This design was run with a modified .lib file in place of the original IHP SG13G2 PDK's. Gate delays, capacitances and power were changed (see the excerpt below), so these are not the results of the original IHP SG13G2. The PDK's .lef, .gds and wire RC files are unchanged.

[src/rtl/dma_axi_arb_pkg.sv]
// Shared definitions for the AXI-lite config-space arbiter and its round-robin picker.
// Holds the arbiter state encoding and the read/write op codes.
package dma_axi_arb_pkg;

   typedef enum logic [1:0] {
      IDLE  = 2'd0,
      ISSUE = 2'd1,
      WAIT  = 2'd2,
      RESP  = 2'd3
   } arb_state_e;

   localparam logic OP_RD = 1'b0;
   localparam logic OP_WR = 1'b1;

endpackage

[src/rtl/axi_rr_pick.sv]
// Combinational round-robin picker: rotate the request vector so rr_ptr is bit 0,
// take the lowest set bit, then map that position back to a requester index.
module axi_rr_pick
   import dma_axi_arb_pkg::*;
#(
   parameter int NUM_REQ = 4,
   parameter int IDX_W   = $clog2(NUM_REQ)
) (
   input  logic [NUM_REQ-1:0] req,
   input  logic [IDX_W-1:0]   rr_ptr,
   output logic               any,
   output logic [IDX_W-1:0]   idx
);

   localparam logic [IDX_W:0] NUM_W = (IDX_W+1)'(NUM_REQ);

   // Modulo NUM_REQ for sums of two in-range indices (never exceeds 2*NUM_REQ-2).
   function automatic logic [IDX_W-1:0] wrap_idx(input logic [IDX_W:0] v);
      logic [IDX_W:0] r;
      r = (v >= NUM_W) ? (v - NUM_W) : v;
      return r[IDX_W-1:0];
   endfunction

   logic [NUM_REQ-1:0] rot;
   logic [IDX_W-1:0]   rot_pos;

   genvar gi;
   generate
      for (gi = 0; gi < NUM_REQ; gi++) begin : g_rot
         assign rot[gi] = req[wrap_idx({1'b0, rr_ptr} + (IDX_W+1)'(gi))];
      end
   endgenerate

   always_comb begin
      rot_pos = '0;
      for (int i = NUM_REQ - 1; i >= 0; i--) begin
         if (rot[i]) begin
            rot_pos = IDX_W'(i);
         end
      end
   end

   assign any = |req;
   assign idx = wrap_idx({1'b0, rot_pos} + {1'b0, rr_ptr});

endmodule

[src/rtl/axi_cfg_arbiter.sv]
// Round-robin arbiter sharing one AXI-lite config master among NUM_REQ requesters.
// One transaction at a time: grant, single go pulse, wait for done/error, one-cycle response.
module axi_cfg_arbiter
   import dma_axi_arb_pkg::*;
#(
   parameter int NUM_REQ = 4,
   parameter int IDX_W   = $clog2(NUM_REQ)
) (
   input  logic                  axi_clk,
   input  logic                  rst,
   input  logic [NUM_REQ-1:0]    req_valid,
   input  logic [NUM_REQ-1:0]    req_wr,
   input  logic [NUM_REQ*32-1:0] req_addr,
   input  logic [NUM_REQ*32-1:0] req_wdata,
   output logic [NUM_REQ-1:0]    resp_valid,
   output logic                  resp_error,
   output logic [31:0]           resp_rdata,
   output logic [31:0]           axi_rdwr_addr,
   output logic [31:0]           axi_wr_data,
   output logic                  axi_rd_go,
   output logic                  axi_wr_go,
   input  logic [31:0]           axi_rd_data,
   input  logic                  axi_rd_done,
   input  logic                  axi_wr_done,
   input  logic                  axi_error,
   output logic                  busy,
   output logic [IDX_W-1:0]      grant_idx
);

   localparam logic [IDX_W-1:0] LAST_IDX = IDX_W'(NUM_REQ - 1);

   arb_state_e         state_q, state_d;
   logic [IDX_W-1:0]   grant_q, grant_d;
   logic [IDX_W-1:0]   rr_ptr_q, rr_ptr_d;
   logic               op_q, op_d;
   logic [31:0]        addr_q, addr_d;
   logic [31:0]        wdata_q, wdata_d;
   logic [31:0]        rdata_q, rdata_d;
   logic               rd_go_q, rd_go_d;
   logic               wr_go_q, wr_go_d;
   logic [NUM_REQ-1:0] resp_valid_q, resp_valid_d;
   logic               resp_error_q, resp_error_d;
   logic               busy_q, busy_d;

   logic               pick_any;
   logic [IDX_W-1:0]   pick_idx;
   logic [NUM_REQ-1:0] grant_onehot;
   logic               op_done;
   logic [31:0]        addr_arr  [NUM_REQ];
   logic [31:0]        wdata_arr [NUM_REQ];

   genvar gi;
   generate
      for (gi = 0; gi < NUM_REQ; gi++) begin : g_unpack
         assign addr_arr[gi]  = req_addr[32*gi +: 32];
         assign wdata_arr[gi] = req_wdata[32*gi +: 32];
      end
   endgenerate

   axi_rr_pick #(
      .NUM_REQ (NUM_REQ),
      .IDX_W   (IDX_W)
   ) u_pick (
      .req    (req_valid),
      .rr_ptr (rr_ptr_q),
      .any    (pick_any),
      .idx    (pick_idx)
   );

   assign grant_onehot = NUM_REQ'(1) << grant_q;
   // wr_done also strobes on reads, so completion is qualified by the captured op.
   assign op_done      = (op_q == OP_WR) ? axi_wr_done : axi_rd_done;

   always_comb begin
      state_d      = state_q;
      grant_d      = grant_q;
      rr_ptr_d     = rr_ptr_q;
      op_d         = op_q;
      addr_d       = addr_q;
      wdata_d      = wdata_q;
      rdata_d      = rdata_q;
      rd_go_d      = 1'b0;
      wr_go_d      = 1'b0;
      resp_valid_d = '0;
      resp_error_d = 1'b0;
      case (state_q)
         IDLE: begin
            if (pick_any) begin
               state_d = ISSUE;
               grant_d = pick_idx;
               op_d    = req_wr[pick_idx] ? OP_WR : OP_RD;
               addr_d  = addr_arr[pick_idx];
               wdata_d = wdata_arr[pick_idx];
               rd_go_d = !req_wr[pick_idx];
               wr_go_d = req_wr[pick_idx];
            end
         end
         ISSUE: begin
            if (axi_error) begin
               state_d      = RESP;
               resp_valid_d = grant_onehot;
               resp_error_d = 1'b1;
            end else begin
               state_d = WAIT;
            end
         end
         WAIT: begin
            if (axi_error) begin
               state_d      = RESP;
               resp_valid_d = grant_onehot;
               resp_error_d = 1'b1;
            end else if (op_done) begin
               state_d      = RESP;
               resp_valid_d = grant_onehot;
               if (op_q == OP_RD) begin
                  rdata_d = axi_rd_data;
               end
            end
         end
         RESP: begin
            state_d  = IDLE;
            rr_ptr_d = (grant_q == LAST_IDX) ? '0 : grant_q + IDX_W'(1);
         end
         default: state_d = IDLE;
      endcase
      busy_d = (state_d != IDLE);
   end

   always_ff @(posedge axi_clk) begin
      if (rst) begin
         state_q      <= IDLE;
         grant_q      <= '0;
         rr_ptr_q     <= '0;
         op_q         <= OP_RD;
         addr_q       <= '0;
         wdata_q      <= '0;
         rdata_q      <= '0;
         rd_go_q      <= 1'b0;
         wr_go_q      <= 1'b0;
         resp_valid_q <= '0;
         resp_error_q <= 1'b0;
         busy_q       <= 1'b0;
      end else begin
         state_q      <= state_d;
         grant_q      <= grant_d;
         rr_ptr_q     <= rr_ptr_d;
         op_q         <= op_d;
         addr_q       <= addr_d;
         wdata_q      <= wdata_d;
         rdata_q      <= rdata_d;
         rd_go_q      <= rd_go_d;
         wr_go_q      <= wr_go_d;
         resp_valid_q <= resp_valid_d;
         resp_error_q <= resp_error_d;
         busy_q       <= busy_d;
      end
   end

   assign resp_valid    = resp_valid_q;
   assign resp_error    = resp_error_q;
   assign resp_rdata    = rdata_q;
   assign axi_rdwr_addr = addr_q;
   assign axi_wr_data   = wdata_q;
   assign axi_rd_go     = rd_go_q;
   assign axi_wr_go     = wr_go_q;
   assign busy          = busy_q;
   assign grant_idx     = grant_q;

endmodule
[config.mk]
export PLATFORM = ihp-sg13g2
export DESIGN_NAME = axi_cfg_arbiter
export DESIGN_NICKNAME = d
export VERILOG_FILES = /design/src/rtl/dma_axi_arb_pkg.sv /design/src/rtl/axi_rr_pick.sv /design/src/rtl/axi_cfg_arbiter.sv
export SDC_FILE = /design/constraint.sdc
export NUM_CORES = 1
export LEC_CHECK = 0
export BUFFER_PORTS_ARGS = -buffer_cell sg13g2_buf_2
export CORE_MARGIN = 20
export CORE_UTILIZATION = 51
export CTS_BUF_LIST = sg13g2_buf_4 sg13g2_buf_8
export DETAILED_ROUTE_END_ITERATION = 8
export GPL_TIMING_DRIVEN = 0
export LIB_FILES = /design/modified/sg13g2_stdcell_typ_1p20V_25C.lib
export PLACE_DENSITY_LB_ADDON = 0.05
export SYNTH_ARGS = -nofsm -noshare
export SYNTH_HDL_FRONTEND = slang
export SYNTH_SLANG_ARGS = --single-unit
[constraint.sdc]
create_clock -name axi_clk -period 3.2 [get_ports axi_clk]
set_input_delay 0.32 -clock axi_clk [delete_from_list [all_inputs] [get_ports axi_clk]]
set_output_delay 0.32 -clock axi_clk [all_outputs]
set_load 0.01 [all_outputs]
[ihp-sg13g2_excerpts/config.mk]
# From ihp-sg13g2/config.mk (excerpt)
# A value set with ?= is a default, which the design's own settings replace.
export DONT_USE_CELLS += \
sg13g2_lgcp_1 \
sg13g2_sighold \
sg13g2_slgcp_1 \
sg13g2_dfrbp_2
export IO_PLACER_V ?= Metal2
export IO_PLACER_H ?= Metal3
export MIN_ROUTING_LAYER    ?= Metal2
export MAX_ROUTING_LAYER    ?= Metal5
[ihp-sg13g2_excerpts/tech.lef]
# From ihp-sg13g2/lef/sg13g2_tech.lef (excerpt)
LAYER Metal2
  TYPE ROUTING ;
  DIRECTION VERTICAL ;
  PITCH 0.48 ;
  WIDTH 0.20 ;
END Metal2
LAYER Metal3
  TYPE ROUTING ;
  DIRECTION HORIZONTAL ;
  PITCH 0.42 ;
  WIDTH 0.20 ;
END Metal3
LAYER Metal4
  TYPE ROUTING ;
  DIRECTION VERTICAL ;
  PITCH 0.48 ;
  WIDTH 0.20 ;
END Metal4
LAYER Metal5
  TYPE ROUTING ;
  DIRECTION HORIZONTAL ;
  PITCH 0.42 ;
  WIDTH 0.20 ;
END Metal5
# From ihp-sg13g2/lef/sg13g2_stdcell.lef (excerpt)
SITE CoreSite
  CLASS CORE ;
  SIZE 0.48 BY 3.78 ;
END CoreSite
[ihp-sg13g2_excerpts/setRC.tcl]
# From ihp-sg13g2/setRC.tcl (excerpt)
# Resistance in kohm and capacitance in pF, per um of wire. Final timing uses extracted values instead.
set_layer_rc -layer Metal2 -resistance 2.53519E-03 -capacitance 1.69121E-04
set_layer_rc -layer Metal3 -resistance 1.54329E-03 -capacitance 1.82832E-04
set_layer_rc -layer Metal4 -resistance 6.31424E-04 -capacitance 1.66454E-04
set_layer_rc -layer Metal5 -resistance 6.84051E-04 -capacitance 8.57431E-05
set_wire_rc -signal -resistance 2.07259E-03 -capacitance 1.73072E-04
set_wire_rc -clock -resistance 2.48603E-03 -capacitance 1.44812E-04
[ihp-sg13g2_excerpts/modified/cells.lib]
/* modified .lib (not the original values) */
/* An excerpt, not the whole library; the values are the modified ones that the flow read. Cells:
   for some kinds of gate, the type with the most total area after synthesis. Some cells of the
   worst setup path after synthesis are included. Delay tables are given for some arcs of that path,
   cut to the rows and columns near its slews and loads. The other tables are samples, cut to their
   first index points. Everything else is left out. */
/* /design/modified/sg13g2_stdcell_typ_1p20V_25C.lib (modified) */
library (sg13g2_stdcell_typ_1p20V_25C) {
  delay_model : table_lookup;
  capacitive_load_unit (1,pf);
  leakage_power_unit : "1pW";
  time_unit : "1ns";
  voltage_unit : "1V";
  nom_voltage : 1.2;
  power_lut_template (POWER_7x7ds1) {
    variable_1 : input_transition_time;
    variable_2 : total_output_net_capacitance;
  }
  lu_table_template (TIMING_DELAY_7x7ds1) {
    variable_1 : input_net_transition;
    variable_2 : total_output_net_capacitance;
  }
  power_lut_template (passive_POWER_7x1ds1) {
    variable_1 : input_transition_time;
  }
  cell (sg13g2_a22oi_1) {
    area : 10.8486;
    cell_leakage_power : 241.625;
    pin (Y) {
      direction : "output";
      function : "!((A1*A2)+(B1*B2))";
      timing () {
        related_pin : "A1";
        timing_sense : negative_unate;
        timing_type : combinational;
        cell_rise (TIMING_DELAY_7x7ds1) {
          index_1 ("0.0186, 0.0966");
          index_2 ("0.001, 0.0234");
          values ( \
            "0.0454233, 0.155862", \
            "0.0689035, 0.183839" \
          );
        }
      }
    }
    pin (A1) {
      direction : "input";
      capacitance : 0.00322775;
    }
    pin (A2) {
      direction : "input";
      capacitance : 0.00321952;
    }
    pin (B1) {
      direction : "input";
      capacitance : 0.00315938;
    }
    pin (B2) {
      direction : "input";
      capacitance : 0.00313601;
    }
  }
  cell (sg13g2_and2_1) {
    area : 9.072;
    cell_leakage_power : 149.995;
    pin (X) {
      direction : "output";
      function : "(A*B)";
      timing () {
        related_pin : "A";
        timing_sense : positive_unate;
        timing_type : combinational;
        cell_rise (TIMING_DELAY_7x7ds1) {
          index_1 ("0.0186, 0.0966");
          index_2 ("0.001, 0.0234, 0.039");
          values ( \
            "0.078894, 0.160748, 0.212754", \
            "0.1172, 0.200212, 0.252128" \
          );
        }
      }
    }
    pin (A) {
      direction : "input";
      capacitance : 0.0029748;
    }
    pin (B) {
      direction : "input";
      capacitance : 0.00296726;
    }
  }
  cell (sg13g2_buf_16) {
    area : 45.36;
    cell_leakage_power : 2784.63;
    pin (X) {
      direction : "output";
      function : "A";
      timing () {
        related_pin : "A";
        timing_sense : positive_unate;
        timing_type : combinational;
        cell_fall (TIMING_DELAY_7x7ds1) {
          index_1 ("0.0186, 0.0966, 0.174");
          index_2 ("0.001, 0.3744");
          values ( \
            "0.0845847, 0.17361", \
            "0.13421, 0.22497", \
            "0.16716, 0.260655" \
          );
        }
      }
    }
    pin (A) {
      direction : "input";
      capacitance : 0.0158564;
    }
  }
  cell (sg13g2_dfrbpq_1) {
    area : 48.9888;
    cell_leakage_power : 658.566;
    pin (Q) {
      direction : "output";
      function : "IQ";
      timing () {
        related_pin : "CLK";
        timing_sense : non_unate;
        timing_type : rising_edge;
        cell_rise (TIMING_DELAY_7x7ds1) {
          index_1 ("0.0186, 0.0966");
          index_2 ("0.001, 0.0234");
          values ( \
            "0.176633, 0.250358", \
            "0.219088, 0.293463" \
          );
        }
      }
    }
    pin (CLK) {
      direction : "input";
      capacitance : 0.00279738;
      internal_power () {
        rise_power (passive_POWER_7x1ds1) {
          index_1 ("0.0186, 0.0966, 0.174");
          values ( \
            "0.00662808, 0.0063963, 0.00641214" \
          );
        }
      }
    }
    pin (D) {
      direction : "input";
      capacitance : 0.00143382;
    }
    pin (RESET_B) {
      direction : "input";
      capacitance : 0.00513753;
    }
    ff (IQ,IQN) {
      clear : "RESET_B'";
      clocked_on : "CLK";
      next_state : "D";
    }
  }
  cell (sg13g2_inv_1) {
    area : 5.4432;
    cell_leakage_power : 108.366;
    pin (Y) {
      direction : "output";
      function : "!(A)";
      timing () {
        related_pin : "A";
        timing_sense : negative_unate;
        timing_type : combinational;
        cell_rise (TIMING_DELAY_7x7ds1) {
          index_1 ("0.0186, 0.0966, 0.174");
          index_2 ("0.001, 0.0234, 0.039");
          values ( \
            "0.0185082, 0.0764072, 0.115323", \
            "0.0358501, 0.114641, 0.155108", \
            "0.0445134, 0.144927, 0.190113" \
          );
        }
      }
    }
    pin (A) {
      direction : "input";
      capacitance : 0.00312552;
    }
  }
  cell (sg13g2_mux2_1) {
    area : 18.144;
    cell_leakage_power : 448.337;
    pin (X) {
      direction : "output";
      function : "(!S*A0)+(S*A1)";
      timing () {
        related_pin : "A0";
        timing_sense : positive_unate;
        timing_type : combinational;
        cell_rise (TIMING_DELAY_7x7ds1) {
          index_1 ("0.0186, 0.0966, 0.174");
          index_2 ("0.001, 0.0234");
          values ( \
            "0.0832059, 0.157582", \
            "0.120608, 0.195335", \
            "0.14606, 0.221728" \
          );
        }
      }
      internal_power () {
        related_pin : "S";
        rise_power (POWER_7x7ds1) {
          index_1 ("0.0186, 0.0966, 0.174");
          index_2 ("0.001, 0.0234");
          values ( \
            "0.00644451, 0.00671473", \
            "0.00637966, 0.00663618", \
            "0.0063575, 0.00656376" \
          );
        }
      }
    }
    pin (A0) {
      direction : "input";
      capacitance : 0.00280836;
    }
    pin (A1) {
      direction : "input";
      capacitance : 0.00291346;
    }
    pin (S) {
      direction : "input";
      capacitance : 0.00510081;
    }
  }
  cell (sg13g2_nand2_1) {
    area : 7.2576;
    cell_leakage_power : 100.745;
    pin (Y) {
      direction : "output";
      function : "!(A*B)";
    }
    pin (A) {
      direction : "input";
      capacitance : 0.00279935;
    }
    pin (B) {
      direction : "input";
      capacitance : 0.00288878;
    }
  }
  cell (sg13g2_nand3_1) {
    area : 9.072;
    pin (Y) {
      direction : "output";
      function : "!(A*B*C)";
      timing () {
        related_pin : "B";
        timing_sense : negative_unate;
        timing_type : combinational;
        cell_fall (TIMING_DELAY_7x7ds1) {
          index_1 ("0.0966, 0.174");
          index_2 ("0.001, 0.0234, 0.039");
          values ( \
            "0.0650267, 0.182913, 0.259559", \
            "0.0790783, 0.208781, 0.286765" \
          );
        }
      }
    }
    pin (A) {
      direction : "input";
      capacitance : 0.00279338;
    }
    pin (B) {
      direction : "input";
      capacitance : 0.00291921;
    }
    pin (C) {
      direction : "input";
      capacitance : 0.00288979;
    }
  }
  cell (sg13g2_nor2_1) {
    area : 7.2576;
    cell_leakage_power : 168.335;
    pin (Y) {
      direction : "output";
      function : "!(A+B)";
    }
    pin (A) {
      direction : "input";
      capacitance : 0.00386166;
    }
    pin (B) {
      direction : "input";
      capacitance : 0.00370721;
    }
  }
  cell (sg13g2_nor2_2) {
    area : 10.8864;
    pin (Y) {
      direction : "output";
      function : "!(A+B)";
      timing () {
        related_pin : "A";
        timing_sense : negative_unate;
        timing_type : combinational;
        cell_rise (TIMING_DELAY_7x7ds1) {
          index_1 ("0.0186, 0.0966");
          index_2 ("0.001, 0.0234, 0.039");
          values ( \
            "0.0535767, 0.144436, 0.206122", \
            "0.0853102, 0.186181, 0.248949" \
          );
        }
      }
    }
    pin (A) {
      direction : "input";
      capacitance : 0.00737022;
    }
    pin (B) {
      direction : "input";
      capacitance : 0.00711749;
    }
  }
  cell (sg13g2_o21ai_1) {
    area : 9.072;
    cell_leakage_power : 249.481;
    pin (Y) {
      direction : "output";
      function : "!((A1+A2)*B1)";
      timing () {
        related_pin : "A2";
        timing_sense : negative_unate;
        timing_type : combinational;
        cell_rise (TIMING_DELAY_7x7ds1) {
          index_1 ("0.0186, 0.0966");
          index_2 ("0.001, 0.0234, 0.039");
          values ( \
            "0.0848015, 0.313728, 0.469417", \
            "0.127451, 0.365388, 0.521588" \
          );
        }
      }
      internal_power () {
        related_pin : "B1";
        rise_power (POWER_7x7ds1) {
          index_1 ("0.0186, 0.0966, 0.174");
          index_2 ("0.001, 0.0234");
          values ( \
            "0.00101842, 0.00132726", \
            "0.000926194, 0.00118532", \
            "0.00101536, 0.00109833" \
          );
        }
      }
    }
    pin (A1) {
      direction : "input";
      capacitance : 0.00343898;
    }
    pin (A2) {
      direction : "input";
      capacitance : 0.00340741;
    }
    pin (B1) {
      direction : "input";
      capacitance : 0.00327382;
    }
  }
  cell (sg13g2_or3_2) {
    area : 14.5152;
    cell_leakage_power : 230.02;
    pin (X) {
      direction : "output";
      function : "(A+B+C)";
      timing () {
        related_pin : "A";
        timing_sense : positive_unate;
        timing_type : combinational;
        cell_rise (TIMING_DELAY_7x7ds1) {
          index_1 ("0.0186, 0.0966");
          index_2 ("0.001, 0.0468");
          values ( \
            "0.0901071, 0.179232", \
            "0.143076, 0.233057" \
          );
        }
      }
    }
    pin (A) {
      direction : "input";
      capacitance : 0.00325797;
    }
    pin (B) {
      direction : "input";
      capacitance : 0.00317714;
    }
    pin (C) {
      direction : "input";
      capacitance : 0.00301985;
    }
  }
  cell (sg13g2_tiehi) {
    area : 7.2576;
    cell_leakage_power : 98.7124;
    pin (L_HI) {
      direction : "output";
      function : "1";
    }
  }
  cell (sg13g2_xnor2_1) {
    area : 14.5152;
    cell_leakage_power : 360.319;
    pin (Y) {
      direction : "output";
      function : "!(A^B)";
      timing () {
        related_pin : "A";
        timing_sense : non_unate;
        timing_type : combinational;
        cell_rise (TIMING_DELAY_7x7ds1) {
          index_1 ("0.0186, 0.0966, 0.174");
          index_2 ("0.001, 0.0234, 0.039");
          values ( \
            "0.0647314, 0.221834, 0.328853", \
            "0.097506, 0.260114, 0.367566", \
            "0.117866, 0.293177, 0.401557" \
          );
        }
      }
    }
    pin (A) {
      direction : "input";
      capacitance : 0.00640884;
    }
    pin (B) {
      direction : "input";
      capacitance : 0.00580067;
    }
  }
}
# results with the modified .lib
==> The excerpt's cells in the synthesized netlist <==
{ "synth_cell_usage": {"columns": ["cell", "n", "area_um2"], "rows": [
  ["dfrbpq_1", 111, 5437.8],
  ["mux2_1", 66, 1197.5],
  ["o21ai_1", 129, 1170.3],
  ["a22oi_1", 64, 694.3],
  ["nand2_1", 75, 544.3],
  ["nor2_1", 73, 529.8],
  ["buf_16", 8, 362.9],
  ["and2_1", 6, 54.4],
  ["nand3_1", 5, 45.4],
  ["inv_1", 6, 32.7],
  ["or3_2", 1, 14.5],
  ["xnor2_1", 1, 14.5],
  ["nor2_2", 1, 10.9],
  ["tiehi", 1, 7.3],
  ["types not in the excerpt (20)", 132, 1422.5],
  ["all cells", 679, 11539.0]
]} }

==> Slew, load and delay along the worst setup path after synthesis <==
Ideal clock, no wire load.
{ "synth_launch": {"path_type": "input to register", "input_arrival_ns": 0.3200} }
{ "synth_path_arcs": {"columns": ["cell", "pins", "edge_in_out", "in_slew_ns", "fanout", "output_load_pF", "cell_delay_ns", "t_out_ns"], "rows": [
  ["buf_16", "A -> X", "fall -> fall", 0.0000, 8, 0.0256, 0.0786, 0.3986],
  ["nor2b_2", "B_N -> Y", "fall -> fall", 0.0270, 2, 0.0066, 0.1106, 0.5092],
  ["o21ai_1", "A1 -> Y", "fall -> rise", 0.0385, 2, 0.0060, 0.1586, 0.6678],
  ["nand3_1", "B -> Y", "rise -> fall", 0.1409, 1, 0.0033, 0.0858, 0.7536],
  ["buf_4", "A -> X", "fall -> fall", 0.0591, 7, 0.0269, 0.1340, 0.8876],
  ["nor2_2", "A -> Y", "fall -> rise", 0.0488, 1, 0.0161, 0.1298, 1.0175],
  ["buf_16", "A -> X", "rise -> rise", 0.1261, 9, 0.1068, 0.1668, 1.1842],
  ["buf_16", "A -> X", "rise -> rise", 0.0594, 10, 0.0337, 0.1102, 1.2944],
  ["o21ai_1", "B1 -> Y", "rise -> fall", 0.0324, 1, 0.0032, 0.0637, 1.3581],
  ["o21ai_1", "A2 -> Y", "fall -> rise", 0.0543, 1, 0.0014, 0.1087, 1.4668]
]} }
{ "synth_path_end": {"arrival_time_ns": 1.4668, "required_time_ns": 3.0464, "setup_slack_ns": 1.5796} }

# results with the modified .lib
==> summary by stage <==
Worst setup path
The category of the worst setup path launch point is a flop. Counting buffers and inverters, the worst setup path is 12 cells deep. The data arrival time of the critical path is 2.82 ns. The most numerous cell type found on the critical path is sg13g2_o21ai_1. The critical path ends at axi_rdwr_addr[9]$_SDFFE_PP0P_. The kind of cell adding the most delay to the critical path is buffers and inverters. Among all stages on the critical path, the largest delay is contributed by sg13g2_buf_1.

For the worst setup path, the data required time is 3.35 ns. The critical path's largest stage delay is 0.52 ns. The number of buffer and inverter instances along the worst setup path is 6. In this run the register-to-register setup slack is 0.53 ns. Traced cell by cell, the critical path runs through buf_8, nor2b_2, o21ai_1, nand3_1, buf_4, nor2_2, buf_16, buf_1, buf_16, buf_1, o21ai_1, o21ai_1. In this run the critical register-to-register path is captured at axi_rdwr_addr[9]$_SDFFE_PP0P_. STA classifies the critical path endpoint as a flop.

The worst register-to-register path has a depth of 12. The path type of the worst setup path is reg2reg. The largest fanout on the critical path is 8. The startpoint identified for the worst register-to-register timing path is rr_ptr_q[0]$_SDFFE_PP0P_. In this run the worst setup path begins at rr_ptr_q[0]$_SDFFE_PP0P_.

Floorplanning
The floorplan step set the die width to 190 µm. In this run the vertical extent of the chip is 190 µm. The tap cell instance count is 0. The placeable core area is 22,100 µm². The floorplan step defined a die boundary enclosing 36,300 µm². 407 I/O pins were placed. The initial core utilization is 52.1%. Row generation in the floorplan step produced 39 rows.

Synth
By instance count, the leading cell after synthesis is sg13g2_o21ai_1. The mapped netlist covers 11,500 µm². In the synthesized netlist the dominant register cell turns out to be sg13g2_dfrbpq_1. The synthesized instance count is 679. Ranked by total cell area, the synthesized netlist is headed by sg13g2_dfrbpq_1 (47%), sg13g2_mux2_1 (10%), sg13g2_o21ai_1 (10%).

The area fraction in compound gates after synthesis is 19.9%. The number of unique standard cell types used by synthesis is 34. The count of state elements after synthesis is 111. The xor and xnor fraction of the mapped netlist area is 0.252%. For this run, the register share of the synthesized area comes to 47.1%. After synthesis, the share of cell area in mux cells is 10.6%. The biggest area consumer among synthesized cells is sg13g2_dfrbpq_1.

In this run the mean area of a mapped cell was 17.0 µm². After synthesis, the largest area contributor takes up 47.1% of total cell area. The simple-gate share of the synthesized area is 13.0%. By count the netlist is led by sg13g2_o21ai_1 (129), sg13g2_dfrbpq_1 (111), sg13g2_nand2_1 (75). For this run, the number of Yosys warnings is 1.

The largest family of logic cells by synthesized area is compound AO/OA/AOI/OAI gates.

Power
In this run the power density over the cells is 207 nW/µm². The analysis attributes to cell leakage a power of 773 nW. The total power of the final layout is 3.47 mW. The largest voltage drop on the vdd net is 3.89 mV.

Global route
The first global-routing pass estimated 53.4 mm of wire. The pin count of the biggest net entering global routing is 17. The combined global-route utilization of all metal layers is 13.4%.

The via count of the first global-routing pass is 6,949. The initial antenna violation count is 0. After global routing the overflow that remains totals 0.

Timing
The final hold violation count is 0. The total of endpoints with negative setup slack in the final report is 0. The minimum clock period is 2.67 ns. The total negative slack is 0 ns. The final max-slew violation count is 0. The number of max-fanout violations in the final report is 1.

Setup repair after global routing left no endpoint under its margin. For the pin with the worst max-slew slack, the measured transition is 0.650 ns. The clock arrives with 0.00376 ns of skew. The fmax is 0.374 GHz. Of the available clock period, the critical path in the final layout requires 83.5%.

The worst pin sits at a relative slew slack of 74.1%.

Finish
In the final design database the tool counted 1,563 nets. The fraction of layout cells with a size suffix above 1 is 37.3%. Fill cells in the final layout number 1,095.

The final instance area is 16,800 µm². After the flow finishes, the layout carries non-filler instances totaling 1,261. From synthesis to final layout, the design area changed by 45.3%. 0 antenna diodes ended up in the layout.

Routing
The post-detailed-route count of antenna-violating nets is 0. The average wire per standard cell is 29.7 µm. The detailed-routing iteration count for the pre-antenna-repair pass is 5. Wires add up to 37.5 mm. The detailed router finished its first iteration with 547 violations. The number of remaining DRC errors is 0. The detail-routed via count per cell is 5.45. The routed via count is 6,878.

Outcome
The flow ran to the end, but the final reports show violations. The final reports fail on fanout limit.

Clock tree
The total number of H-tree levels is 4. The count of cells resized by post-cts repair is 0. The clock latency reported for the late side of the worst-skew pair is 0.32 ns. Clock-pin slew was measured on the worst setup and hold paths at 0.05 ns.

The total number of clock tree sinks is 111. The clock root buffer is sg13g2_buf_8. TritonCTS built the clock tree. No sink is reached through more buffers than the 2 on the longest clock path. The number of buffers inserted to repair setup after CTS is 0. The CTS buffer count is 17. The total of hold buffers inserted after clock tree synthesis is 0.

Placed design
The total placed instance area is 16,400 µm². Routability-driven placement finished with a final weighted congestion of 0.648. The number of buffers inserted by port buffering is 402. Detailed placement ended at an HPWL of 32.2 mm.

In this run, placement finished with an instance count of 1,243.

Hold path
The worst hold-check path type is in2reg.

Flow run
The number of max-cap violations is 0.
[layout by cell type (no fill, tap or decap), types with 2 or more instances in the layout]
cell	Yosys	final
sg13g2_nor2_1	73	73
sg13g2_nor2b_1	7	7
sg13g2_and2_1	6	6
sg13g2_dfrbpq_1	111	111
sg13g2_buf_4	16	16
sg13g2_nand3b_1	2	2
sg13g2_tiehi	1	111
sg13g2_nand2_1	75	75
sg13g2_a21o_1	5	5
sg13g2_nor3_1	5	5
sg13g2_buf_1	20	72
sg13g2_and3_1	4	4
sg13g2_buf_16	8	8
sg13g2_o21ai_1	129	129
sg13g2_nand2b_1	4	4
sg13g2_nand3_1	5	5
sg13g2_buf_8	6	23
sg13g2_mux2_1	66	66
sg13g2_inv_1	6	7
sg13g2_a221oi_1	2	2
sg13g2_buf_2	15	417
sg13g2_a22oi_1	64	64
sg13g2_a21oi_1	38	38
[worst min-delay path, delay by kind of cell]
| family | cells | cell delay [ns] |
|---|---|---|
| simple gates | 1 | 0.03 |
| compound gates | 1 | 0.04 |
| buf+inv | 1 | 0.08 |
[final cells by class]
| class | instances | area (µm²) | share of cell area [%] |
|---|---|---|---|
| flip-flops and latches | 111 | 5440 | 32.4 |
| multi-input cells | 496 | 5050 | 30.1 |
| repair buffers | 454 | 4020 | 24.0 |
| plain buffers | 65 | 1020 | 6.07 |
| tie cells | 111 | 806 | 4.80 |
| clock buffers | 17 | 401 | 2.39 |
| inverters | 6 | 32.7 | 0.195 |
| clock inverters | 1 | 5.44 | 0.0325 |
[per-stage QoR]
stage / utilization, % / hold slack [ns] / setup WS (ns)
final: 75.7 / 0.179 / 0.529
after global routing: 75.7 / 0.152 / 0.336
after CTS: 75.7 / 0.156 / 0.520
after detailed placement: 73.9 / 0.290 / 0.355
after global placement: 72.2 / 0.285 / 1.40
after floorplan: - / 0.303 / 1.58
[metal layers]
metal | track usage, % | share of wire (%) | up-vias | wire length, µm
Metal2 | 35.9 | 55 | 3085 | 20500
Metal4 | 0.111 | 4.0 | 2 | 1500
Metal1 | - | - | 3548 | -
Metal5 | 0 | 0.016 | - | 6
Metal3 | 19.7 | 41 | 243 | 15500
[worst min path at each step]
stage	from	to	depth (start not counted)
final	axi_rd_data[0]	resp_rdata[0]$_SDFFE_PP0P_	3
after global placement	axi_rdwr_addr[26]$_SDFFE_PP0P_	axi_rdwr_addr[26]$_SDFFE_PP0P_	2
after global routing	axi_rd_data[22]	resp_rdata[22]$_SDFFE_PP0P_	3
after CTS	axi_rd_data[22]	resp_rdata[22]$_SDFFE_PP0P_	3
after floorplan	axi_rdwr_addr[10]$_SDFFE_PP0P_	axi_rdwr_addr[10]$_SDFFE_PP0P_	2
after detailed placement	axi_rdwr_addr[10]$_SDFFE_PP0P_	axi_rdwr_addr[10]$_SDFFE_PP0P_	2
[state kept, by name, summed over array words and instances (netlist names)]
signal and count:
resp_rdata 32, axi_wr_data 32, axi_wr_go 1, grant_idx 2, state_q 2, resp_valid 4
rr_ptr_q 2, axi_rd_go 1, busy 1, resp_error 1, op_q 1, axi_rdwr_addr 32
[where the power goes]
| part | internal (mW) | switching, mW |
|---|---|---|
| sequential | 1.39 | 0.108 |
| clock | 0.350 | 0.330 |
| combinational | 0.564 | 0.725 |
[cell families (layout without fill, tap and decap cells)]
family,count (synthesis),after routing
AO/OA/AOI/OAI,238,238
other,1,111
buffers and inverters,71,543
XOR/XNOR,2,2
AND/OR/NAND/NOR,189,189
multiplexers,67,67
flip-flops,111,111
Note: power is estimated with default switching activity, not from simulation.
